<file path="src/rtl/vco_adc_ctrl.sv">
// ---------------------------------------------------------------------------
// vco_adc_ctrl
//
// Conversion sequencer for the VCO-based ADC macro. It enables the
// oscillator (active-low enb), waits a programmable settle time, then counts
// rising edges of the VCO phase output over a programmable window of clk
// cycles. Each window count is offered as one sample on a valid/ready stream.
// Single-shot and continuous modes are supported, plus abort.
//
// Ports:
//   clk           system clock
//   rst           synchronous active-high reset
//   start         one-cycle conversion request (ignored while busy)
//   cont          continuous mode level, sampled at each window end
//   abort         stop immediately and return to IDLE
//   cfg_settle    settle length in cycles, latched on accepted start
//   cfg_win       window length in cycles, latched on accepted start (0 -> 1)
//   vco_p         VCO phase output, asynchronous to clk
//   vco_enb       VCO enable pin, 0 = oscillator running
//   busy          high in SETTLE or CONVERT
//   sample_data   edge count of the last completed window
//   sample_valid  sample available
//   sample_ready  consumer accepts the sample
//   overrun       one-cycle pulse when an unaccepted sample is overwritten
// ---------------------------------------------------------------------------
module vco_adc_ctrl #(
    parameter int CNT_W = 16,
    parameter int WIN_W = 16,
    parameter int SET_W = 8
) (
    input  logic             clk,
    input  logic             rst,
    input  logic             start,
    input  logic             cont,
    input  logic             abort,
    input  logic [SET_W-1:0] cfg_settle,
    input  logic [WIN_W-1:0] cfg_win,
    input  logic             vco_p,
    output logic             vco_enb,
    output logic             busy,
    output logic [CNT_W-1:0] sample_data,
    output logic             sample_valid,
    input  logic             sample_ready,
    output logic             overrun
);

    typedef enum logic [1:0] {
        ST_IDLE,
        ST_SETTLE,
        ST_CONVERT
    } state_t;

    state_t             state_reg;
    logic [2:0]         sync_reg;        // [0]=s1, [1]=s2, [2]=s3 (history)
    logic [SET_W-1:0]   settle_cnt_reg;
    logic [WIN_W-1:0]   win_len_reg;     // latched window length, reused in continuous mode
    logic [WIN_W-1:0]   win_cnt_reg;
    logic [CNT_W-1:0]   edge_cnt_reg;
    logic [CNT_W-1:0]   sample_data_reg;
    logic               sample_valid_reg;
    logic               overrun_reg;
    logic               vco_enb_reg;
    logic               busy_reg;

    logic               edge_det;
    logic [WIN_W-1:0]   win_eff;
    logic [CNT_W-1:0]   cnt_next;

    // Rising edge of the synchronized phase signal; two cycles of latency.
    assign edge_det = sync_reg[1] & ~sync_reg[2];

    // A zero window length behaves as a one-cycle window.
    assign win_eff = (cfg_win == '0) ? WIN_W'(1) : cfg_win;

    // Count including this cycle's edge, saturating at all-ones. Used both
    // for the running count and for the final sample so a last-cycle edge
    // is never lost.
    assign cnt_next = (edge_det && (edge_cnt_reg != '1)) ? edge_cnt_reg + CNT_W'(1)
                                                        : edge_cnt_reg;

    // Two-flop synchronizer plus history flop.
    always_ff @(posedge clk) begin
        if (rst) begin
            sync_reg <= '0;
        end else begin
            sync_reg <= {sync_reg[1:0], vco_p};
        end
    end

    always_ff @(posedge clk) begin
        if (rst) begin
            state_reg        <= ST_IDLE;
            settle_cnt_reg   <= '0;
            win_len_reg      <= '0;
            win_cnt_reg      <= '0;
            edge_cnt_reg     <= '0;
            sample_data_reg  <= '0;
            sample_valid_reg <= 1'b0;
            overrun_reg      <= 1'b0;
            vco_enb_reg      <= 1'b1;
            busy_reg         <= 1'b0;
        end else begin
            overrun_reg <= 1'b0;

            // Consumer handshake; a sample load below overrides this clear.
            if (sample_valid_reg && sample_ready) begin
                sample_valid_reg <= 1'b0;
            end

            if (abort) begin
                // Partial count is dropped; the output register is left alone.
                state_reg      <= ST_IDLE;
                settle_cnt_reg <= '0;
                win_cnt_reg    <= '0;
                edge_cnt_reg   <= '0;
                vco_enb_reg    <= 1'b1;
                busy_reg       <= 1'b0;
            end else begin
                unique case (state_reg)
                    ST_IDLE: begin
                        if (start) begin
                            win_len_reg <= win_eff;
                            vco_enb_reg <= 1'b0;
                            busy_reg    <= 1'b1;
                            if (cfg_settle != '0) begin
                                state_reg      <= ST_SETTLE;
                                settle_cnt_reg <= cfg_settle;
                            end else begin
                                state_reg    <= ST_CONVERT;
                                win_cnt_reg  <= win_eff;
                                edge_cnt_reg <= '0;
                            end
                        end
                    end

                    ST_SETTLE: begin
                        settle_cnt_reg <= settle_cnt_reg - SET_W'(1);
                        if (settle_cnt_reg == SET_W'(1)) begin
                            state_reg    <= ST_CONVERT;
                            win_cnt_reg  <= win_len_reg;
                            edge_cnt_reg <= '0;
                        end
                    end

                    ST_CONVERT: begin
                        if (win_cnt_reg == WIN_W'(1)) begin
                            // Window end: publish the count.
                            sample_data_reg  <= cnt_next;
                            sample_valid_reg <= 1'b1;
                            overrun_reg      <= sample_valid_reg & ~sample_ready;
                            edge_cnt_reg     <= '0;
                            if (cont) begin
                                // Back-to-back window, oscillator stays on.
                                win_cnt_reg <= win_len_reg;
                            end else begin
                                state_reg   <= ST_IDLE;
                                win_cnt_reg <= '0;
                                vco_enb_reg <= 1'b1;
                                busy_reg    <= 1'b0;
                            end
                        end else begin
                            win_cnt_reg  <= win_cnt_reg - WIN_W'(1);
                            edge_cnt_reg <= cnt_next;
                        end
                    end

                    default: begin
                        state_reg   <= ST_IDLE;
                        vco_enb_reg <= 1'b1;
                        busy_reg    <= 1'b0;
                    end
                endcase
            end
        end
    end

    assign vco_enb      = vco_enb_reg;
    assign busy         = busy_reg;
    assign sample_data  = sample_data_reg;
    assign sample_valid = sample_valid_reg;
    assign overrun      = overrun_reg;

endmodule

</file>
<file path="config.mk">
export PLATFORM = ihp-sg13g2
export DESIGN_NAME = vco_adc_ctrl
export DESIGN_NICKNAME = d
export VERILOG_FILES = /design/src/rtl/vco_adc_ctrl.sv
export SDC_FILE = /design/constraint.sdc
export NUM_CORES = 1
export LEC_CHECK = 0
export ABC_CLOCK_PERIOD_IN_PS = 1400
export BUFFER_PORTS_ARGS = -buffer_cell sg13g2_buf_4
export CAP_MARGIN = 30
export CORE_ASPECT_RATIO = 0.8
export CORE_MARGIN = 20
export CORE_UTILIZATION = 32
export DETAILED_ROUTE_END_ITERATION = 8
export GPL_ROUTABILITY_DRIVEN = 1
export SLEW_MARGIN = 15
export SYNTH_ARGS = -nofsm -noshare
export SYNTH_HDL_FRONTEND = slang
export SYNTH_SLANG_ARGS = --single-unit
</file>
<file path="constraint.sdc">
create_clock -name clk -period 1.4 [get_ports clk]
set_input_delay 0.28 -clock clk [delete_from_list [all_inputs] [get_ports clk]]
set_output_delay 0.28 -clock clk [all_outputs]
set_load 0.01 [all_outputs]
</file>
==> results by group, run 1 <==
Status
  • Status: finished, violations left
  • Failing checks: max-fanout violations

Synthesis
  • Syn. warnings: 1
  • Sequential area share after synthesis: 43.2%
  • Syn avg cell area: 14.6 um2
  • Synth area leader: dfrbpq_1
  • Yosys reg bits: 81
  • Top post-synthesis cells by area: dfrbpq_1 (43%), a21oi_1 (7.2%), o21ai_1 (6.6%), nand2_1 (5.9%), nand3_1 (3.3%)
  • Mapped Area: 9180 um2
  • Mapped Cells: 629
  • Xor/xnor share of the synthesized area: 1.42%
  • Post-synthesis simple-gate area fraction: 26.4%
  • Yosys top cell area share: 43.2%
  • Largest family of logic cells by synthesized area: simple AND/OR/NAND/NOR gates
  • Post-synthesis compound-gate area fraction: 20.4%
  • Synth unique cells: 37
  • Mux share of post-synthesis cell area: 1.19%

Clocking
  • # hold bufs at CTS: 0
  • Clock Latency Late Sink: 0.30 ns
  • Worst-path clk slew: 0.03 ns
  • Clk sinks: 81
  • Max clock buf depth: 2
  • CTS Buf Count: 17
  • CTS Root Cell: buf_8
  • CTS tree: done
  • H-tree lvl count: 4

Pwr
  • Clock share of power: 40.7%
  • Leakage power: 1050 nW
  • Switch share: 17.6%
  • Switch Pwr: 1.10 mW
  • Power per standard cell area: 525 nW/um2
  • Comb power frac: 7.7%
  • Total power: 6.23 mW
  • Flop pwr share: 51.7%
  • VDD IR-drop max: 0.00996 V
  • Internal power: 5.14 mW

STA
  • Skew final: 0.00670 ns
  • RSZ-0062 raised after global routing: yes
  • Max Freq: 725 MHz
  • Setup violators final: 0
  • Final worst-path cycle share: 98.5%
  • Max-fanout violation count: 1
  • Tmin final: 1.38 ns
  • Max-slew violations: 0
  • Worst Max-Slew Pin Slew: 0.269 ns
  • Final Hold Fails: 0
  • TNS Setup: 0 ns
  • Max-slew headroom: 89.3%
  • Hold_ws: 0.130 ns
  • Final Worst Setup Slack: 0.0204 ns

Cells and area
  • Ratio of cells with drive above 1 in the final layout: 12.8%
  • Final antenna diode count: 0
  • P&R area growth vs syn: 29.2%
  • Final non-filler cell total: 860
  • Post-route design area: 11900 um2
  • Fin nets: 878
  • Util after Layout: 42.6%
  • Fill count: 1773

Floorplanning
  • Tapcell Cnt: 0
  • Row count: 39
  • Die ar.: 43900 um2
  • Boundary pin count: 51
  • Initial core utilization: 32.9%
  • CORE AREA: 27900 um2
  • Die Wd: 229 um
  • Die H: 192 um

Detailed routing
  • Drt pass-1 iters: 4
  • Wire per inst: 23.4 um
  • # DRC: 0
  • DR vias: 4979
  • Metal3 Wirelength: 10000 um
  • DRT Metal2 WL: 9640 um
  • Starting DRC count in detailed routing: 192
  • Post-DRT Antenna Nets: 0
  • Via density: 5.79
  • Total wire length: 20100 um
  • Routed wire length on Metal4: 456 um

Global routing
  • Pin count of the biggest net entering global routing: 17
  • Vias in the first global route: 5050
  • Initial antenna violation count: 0
  • GRT Residual Overflow: 0
  • Global-route wire length before repair: 31000 um
  • Total track usage: 6.14%

Critical path
  • WS Path Type: reg2reg
  • Crit. End Element: flip-flop
  • Slowest-stage cell, CP: dfrbpq_1
  • Worst EP required: 1.58 ns
  • Reg2Reg Depth: 7
  • Worst path arrival time: 1.56 ns
  • Critical-path maximum fanout: 6
  • Cell mode on critical path: nand4_1
  • Reg2reg setup slack: 0.02 ns
  • Startpoint class of the critical path: flip-flop
  • Largest stage delay, worst path: 0.24 ns
  • Critical-path cell list: nand4_1, nor4_1, buf_1, nand4_1, buf_2, xor2_1, a21oi_1

Job
  • Max_cap viols: 0

Worst hold path
  • Hold Crit Class: in2reg
  • Hold path depth: 2

Place
  • Worst slack, placed: -0.0397 ns
  • Dpl cell area: 10900 um2
  • Post-DP HPWL: 16100 um
  • Dpl cells: 817
  • Final GP Congestion: 0.501
  • Port-buffer cells: 50
==> layout make-up <==
type | instances | area, um2 | share of cell area, %
multi-input combinational | 469 | 4590 | 38.7
sequential | 81 | 3970 | 33.4
timing repair buffer | 172 | 1750 | 14.8
clock buffer | 17 | 749 | 6.31
tie | 81 | 588 | 4.95
inverter | 25 | 138 | 1.16
clock inverter | 15 | 81.6 | 0.688
==> layer usage <==
metal | share of wire [%] | vias up | track usage, %
Metal3 | 50 | 75 | 11.4
Metal4 | 2.3 | 0 | 0
Metal1 | - | 2661 | -
Metal2 | 48 | 2243 | 13.3
Metal5 | 0 | - | 0
==> Yosys cell counts <==
cell / number
xor2_1: 4
nor2b_1: 12
nor2_1: 30
mux2_1: 6
and3_1: 1
or4_1: 1
buf_4: 8
a21oi_2: 2
tiehi: 1
nor3_1: 17
a221oi_1: 6
buf_8: 5
nand2_2: 1
nor4_2: 2
a21oi_1: 73
nand2b_2: 1
o21ai_1: 67
xnor2_1: 5
nand4_1: 12
nand3_1: 33
buf_2: 2
a21o_1: 18
or2_1: 8
nand2b_1: 12
inv_2: 1
nand2_1: 75
and4_1: 4
or3_1: 9
or4_2: 1
dfrbpq_1: 81
and2_1: 9
a22oi_1: 24
nor4_1: 20
nand3b_1: 15
inv_1: 24
nor3_2: 1
buf_1: 38
==> layout by cell type (no fill, tap or decap), types with 6 or more instances in the layout <==
master / Yosys / routed
a22oi_1: 24 / 24
nand3b_1: 15 / 15
buf_8: 5 / 6
or2_1: 8 / 8
buf_16: 0 / 16
a221oi_1: 6 / 6
dfrbpq_1: 81 / 80
and2_1: 9 / 9
or3_1: 9 / 9
buf_4: 8 / 54
buf_1: 38 / 95
nor4_1: 20 / 18
o21ai_1: 67 / 67
a21oi_1: 73 / 73
mux2_1: 6 / 6
nor2_1: 30 / 30
tiehi: 1 / 81
buf_2: 2 / 18
nand3_1: 33 / 33
nor2b_1: 12 / 11
nor3_1: 17 / 15
nand4_1: 12 / 12
nand2_1: 75 / 75
inv_1: 24 / 39
a21o_1: 18 / 18
nand2b_1: 12 / 11
==> power by group through the flow <==
stage	sequential [mW]	combinational [mW]	clock [mW]
2_1_floorplan	3.24	0.280	0
3_3_place_gp	3.25	0.452	0
3_5_place_dp	3.25	0.454	0
4_1_cts	3.22	0.456	2.59
5_1_grt	3.22	0.529	2.69
6_report	3.22	0.477	2.54
==> repair_timing <==
| item | CTS | global route |
|---|---|---|
| setup buffers | 0 | 11 |
| resized for setup | 0 | 13 |
| setup endpoints to repair | 0 | 46 |
| endpoints found under the hold margin | 0 | 0 |
==> worst paths after layout <==
check	startpoint	endpoint
max	edge_cnt_reg[5]	sample_data[10]
min	vco_p	sync_reg[0]
max reg2reg	edge_cnt_reg[5]	sample_data[10]
min reg2reg	sync_reg[0]	sync_reg[1]
==> worst max-delay path: cells and delay by family (launching register included) <==
family / cells / cell delay [ns]
flip-flops: 1 / 0.24
AO/OA/AOI/OAI: 1 / 0.07
buffers and inverters: 2 / 0.29
AND/OR/NAND/NOR: 3 / 0.56
XOR/XNOR: 1 / 0.10
==> kinds of logic (layout without fill, tap and decap cells) <==
group	Yosys count	after routing
AOI/OAI and AO/OA	190	190
xor gates and xnor gates	9	9
buffers and inverters	78	229
DFF	81	81
muxes	6	6
other	1	81
and+or+nand+nor	264	264
No activity file was read; power rests on OpenSTA's default activity.
==> run 2: changes to the inputs <==
--- a/config.mk
+++ b/config.mk
@@ -6,5 +6,5 @@
 export NUM_CORES = 1
 export LEC_CHECK = 0
-export ABC_CLOCK_PERIOD_IN_PS = 1400
+export ABC_CLOCK_PERIOD_IN_PS = 1600
 export BUFFER_PORTS_ARGS = -buffer_cell sg13g2_buf_4
 export CAP_MARGIN = 30
==> constraint.sdc (replaced) <==
create_clock -name clk -period 1.6 [get_ports clk]
set_input_delay 0.32 -clock clk [delete_from_list [all_inputs] [get_ports clk]]
set_output_delay 0.32 -clock clk [all_outputs]
set_load 0.05 [all_outputs]
==> results by group, run 2 (synthesis results as in run 1) <==
Floorplanning
  • Die H: 192 um
  • Die Wd: 229 um
  • Tapcell Cnt: 0
  • CORE AREA: 27900 um2
  • Initial core utilization: 32.9%
  • Die ar.: 43900 um2
  • Boundary pin count: 51
  • Row count: 39

Cells and area
  • Final antenna diode count: 0
  • Fin nets: 836
  • Util after Layout: 41.0%
  • Most frequent cells in the layout: dfrbpq_1 (81), tiehi (81), nand2_1 (75)
  • Final non-filler cell total: 818
  • P&R area growth vs syn: 24.6%
  • Ratio of cells with drive above 1 in the final layout: 10.9%

Critical path
  • Critical-path cell list: nor4_1, nand4_1, a22oi_1, buf_8, buf_1, nand3b_1, nand3_1
  • Worst path arrival time: 1.64 ns
  • WS Path Type: reg2reg
  • Largest stage delay, worst path: 0.22 ns
  • Slowest-stage cell, CP: dfrbpq_1
  • Critical-path maximum fanout: 8
  • Crit. End Element: flip-flop
  • Worst EP required: 1.78 ns
  • Startpoint class of the critical path: flip-flop

Clocking
  • CTS Root Cell: buf_8
  • H-tree lvl count: 4
  • Clk sinks: 81
  • Max clock buf depth: 2
  • CTS Buf Count: 17
  • Clock Latency Late Sink: 0.30 ns
  • Worst-path clk slew: 0.03 ns
  • CTS tree: done

Detailed routing
  • Total wire length: 20000 um
  • Drt pass-1 iters: 4
  • DR vias: 4851
  • Post-DRT Antenna Nets: 0
  • DRT Metal2 WL: 9620 um
  • Routed wire length on Metal4: 402 um
  • Starting DRC count in detailed routing: 253
  • Via density: 5.93
  • Wire per inst: 24.4 um
  • Metal3 Wirelength: 9970 um
  • # DRC: 0

STA
  • Worst Max-Slew Pin Slew: 0.391 ns
  • Max-slew violations: 0
  • Max-slew headroom: 84.4%
  • Final Worst Setup Slack: 0.135 ns
  • Skew final: 0.00418 ns
  • Max Freq: 683 MHz
  • Max-fanout violation count: 1
  • Final Hold Fails: 0
  • TNS Setup: 0 ns
  • Setup violators final: 0
  • RSZ-0062 raised after global routing: no
  • Tmin final: 1.47 ns
  • Final worst-path cycle share: 91.6%

Status
  • Status: finished, violations left
  • Failing checks: max-fanout violations

Place
  • Port-buffer cells: 50
  • Worst slack, placed: 0.0234 ns
  • Dpl cells: 785
  • Post-DP HPWL: 15700 um
  • Final GP Congestion: 0.501

Pwr
  • Total power: 5.44 mW
  • VDD IR-drop max: 0.0109 V
  • Power per standard cell area: 475 nW/um2
  • Leakage power: 1090 nW

Global routing
  • Pin count of the biggest net entering global routing: 17
  • Initial antenna violation count: 0
  • GRT Residual Overflow: 0
  • Vias in the first global route: 5066
  • Global-route wire length before repair: 31900 um
  • Total track usage: 6.27%

Worst hold path
  • Hold Crit Class: in2reg

Job
  • Max_cap viols: 0
==> run 2: changes by cell type in the layout (fill, tap and decap cells not counted), sizes merged <==
cell  change
buf      -42
==> run 2: through the flow <==
| stage | hold WS, ns | instance area [um2] |
|---|---|---|
| after floorplan | 0.246 | 9770 |
| after global placement | 0.248 | 10600 |
| after detailed placement | 0.248 | 10600 |
| after CTS | 0.152 | 11400 |
| after global routing | 0.145 | 11400 |
| final | 0.170 | 11400 |
==> run 2: worst paths after layout <==
kind                          start               end  slack (ns)  cells past startpoint
setup reg to reg  settle_cnt_reg[2]  edge_cnt_reg[14]        0.13                      7
hold reg to reg         sync_reg[0]       sync_reg[1]        0.26                      1
setup / recovery  settle_cnt_reg[2]  edge_cnt_reg[14]        0.13                      7
hold / removal                vco_p       sync_reg[0]        0.17                      2
==> run 2: worst max-delay path, delay by kind of cell (launching register included) <==
kind	cells	cell delay [ns]
simple gates	4	0.61
buf+inv	2	0.30
flops	1	0.22
compound gates	1	0.21
==> run 2: final cells by class <==
cell class	instances	area, um2
timing repair buffer	130	1370
multi-input combinational	469	4540
sequential	81	3970
tie	81	588
clock inverter	15	81.6
fill	1739	16400
clock buffer	17	749
inverter	25	138
==> run 2: routing by layer <==
metal	vias to the layer above	GRT usage [%]	part of all wire (%)
Metal1	2578	-	-
Metal2	2188	13.7	48
Metal3	85	11.5	50
Metal4	0	0.0501	2.0
Metal5	-	0	0
==> run 2: power breakdown <==
part           switching (mW)  internal, mW
Sequential             0.0264          2.79
Clock                   0.705          1.52
Combinational           0.235         0.152
Total                   0.966          4.47
==> run 2: timing repair <==
action | 4_1_cts | 5_1_grt
endpoints found under the setup margin | 0 | 5
hold buffers | 0 | 0
setup buffers | 0 | 1
gates resized for setup | 0 | 1
==> run 3: changes to the inputs <==
- CTS_BUF_LIST: not set -> sg13g2_buf_4 sg13g2_buf_8
- GPL_TIMING_DRIVEN: not set -> 0
- RECOVER_POWER: not set -> 50
==> results by group, run 3 (synthesis results as in run 1) <==
Pwr
  • Power per standard cell area: 408 nW/um2
  • Leakage power: 1070 nW
  • VDD IR-drop max: 0.00540 V
  • Total power: 4.64 mW

Place
  • Port-buffer cells: 49
  • Final GP Congestion: 0.499
  • Post-DP HPWL: 17600 um

Cells and area
  • Util after Layout: 40.8%
  • Register area: 3970 um2
  • Most frequent cells in the layout: buf_1 (91), tiehi (81), dfrbpq_1 (79)
  • P&R area growth vs syn: 23.8%
  • Commonest non-fill, non-tap cell in the layout: buf_1
  • Final antenna diode count: 0
  • Fill count: 1780
  • Fin nets: 860
  • Area of the multi-input gates: 4640 um2
  • Ratio of cells with drive above 1 in the final layout: 12.2%

Status
  • Failing checks: max-fanout violations
  • Status: finished, violations left

Clocking
  • Worst-path clk slew: 0.03 ns
  • Clock Latency Late Sink: 0.23 ns
  • H-tree lvl count: 4
  • CTS Buf Count: 17
  • CTS tree: done
  • Max clock buf depth: 2
  • CTS Root Cell: buf_8
  • Clk sinks: 81
  • # hold bufs at CTS: 0

Detailed routing
  • Post-DRT Antenna Nets: 0
  • Routed wire length on Metal4: 858 um
  • DR vias: 5108
  • Drt pass-1 iters: 5
  • Total wire length: 22300 um
  • Via density: 6.07
  • Wire per inst: 26.5 um
  • Starting DRC count in detailed routing: 257
  • DRT Metal2 WL: 10500 um
  • # DRC: 0
  • Metal3 Wirelength: 10900 um

Global routing
  • GRT Residual Overflow: 0
  • Vias in the first global route: 5180
  • Global-route wire length before repair: 34100 um
  • Total track usage: 6.82%
  • Initial antenna violation count: 0
  • Pin count of the biggest net entering global routing: 17

Critical path
  • Crit. End Element: flip-flop
  • Startpoint class of the critical path: flip-flop
  • Critical-path maximum fanout: 8
  • CP delay by family, top: buffers and inverters
  • Worst EP required: 1.70 ns
  • WS Path Type: reg2reg
  • Critical-path cell list: buf_4, buf_2, buf_1, buf_1, buf_1, buf_2, a21oi_1, a21oi_1, a21oi_1, o21ai_1
  • WP buf/inv: 6
  • Slowest-stage cell, CP: buf_1
  • Largest stage delay, worst path: 0.20 ns
  • Worst path arrival time: 1.65 ns

Floorplanning
  • Initial core utilization: 32.9%
  • Row count: 39
  • Tapcell Cnt: 0
  • CORE AREA: 27900 um2
  • Die H: 192 um
  • Die Wd: 229 um
  • Die ar.: 43900 um2
  • Boundary pin count: 51

STA
  • Max-slew violations: 0
  • Max-slew headroom: 82.7%
  • Max-fanout violation count: 1
  • RSZ-0062 raised after global routing: no
  • Setup violators final: 0
  • Final Hold Fails: 0
  • Worst Max-Slew Pin Slew: 0.433 ns
  • Skew final: 0.00666 ns
  • Final worst-path cycle share: 96.7%
  • Tmin final: 1.55 ns
  • Max Freq: 646 MHz

Job
  • Max_cap viols: 0

Worst hold path
  • Hold Crit Class: in2reg
==> run 3: path summary, 6_finish.rpt <==
check                                   from              to  slack [ns]  depth (start not counted)
worst max-delay path            state_reg[1]  win_cnt_reg[3]        0.05                         10
worst min-delay path                   vco_p     sync_reg[0]        0.24                          2
worst max register to register  state_reg[1]  win_cnt_reg[3]        0.05                         10
worst min register to register   sync_reg[0]     sync_reg[1]        0.26                          1
==> run 3: final cells by class <==
cell class	instances	share of cell area, %
flip-flops and latches	81	34.9
plain buffers	51	4.47
clock inverters	15	0.718
inverters	25	1.21
repair buffers	103	9.16
multi-input cells	469	40.8
clock buffers	17	3.53
tie cells	81	5.17
==> run 3: power breakdown <==
part           switching, mW  internal (mW)
sequential            0.0241           2.79
combinational          0.259          0.170
clock                  0.592          0.802
total                  0.874           3.76
==> run 3: routing by layer <==
| metal | part of all wire, % | vias up | global-route usage [%] |
|---|---|---|---|
| Metal1 | - | 2627 | - |
| Metal3 | 49 | 143 | 12.6 |
| Metal2 | 47 | 2332 | 14.8 |
| Metal4 | 3.9 | 6 | 0.0300 |
| Metal5 | 0.26 | - | 0 |
==> run 3: worst register-to-register path, stage by stage (launching register included) <==
cell,delay [ns]
dfrbpq_1,0.17
buf_4,0.09
buf_2,0.14
buf_1,0.15
buf_1,0.20
buf_1,0.15
buf_2,0.17
a21oi_1,0.09
a21oi_1,0.10
a21oi_1,0.07
o21ai_1,0.10
==> run 3: repair_timing <==
| action | 4_1_cts | 5_1_grt |
|---|---|---|
| setup endpoints to repair | 56 | 52 |
| cloned | 0 | 0 |
| pin swaps | 5 | 11 |
| setup buffers | 7 | 12 |
| gates resized for setup | 19 | 21 |
==> run 3: per-stage QoR <==
step	hold WS (ns)	setup slack, ns	instance area, um2	setup TNS, ns	instances
after global placement	0.247	-0.202	10500	-5.34	758
after global routing	0.210	0.00367	11400	0	842
after detailed placement	0.250	-0.572	10700	-17.46	793
after CTS	0.220	0.0203	11400	0	832
final	0.238	0.0526	11400	0	842
after floorplan	0.246	0.175	9770	0	709
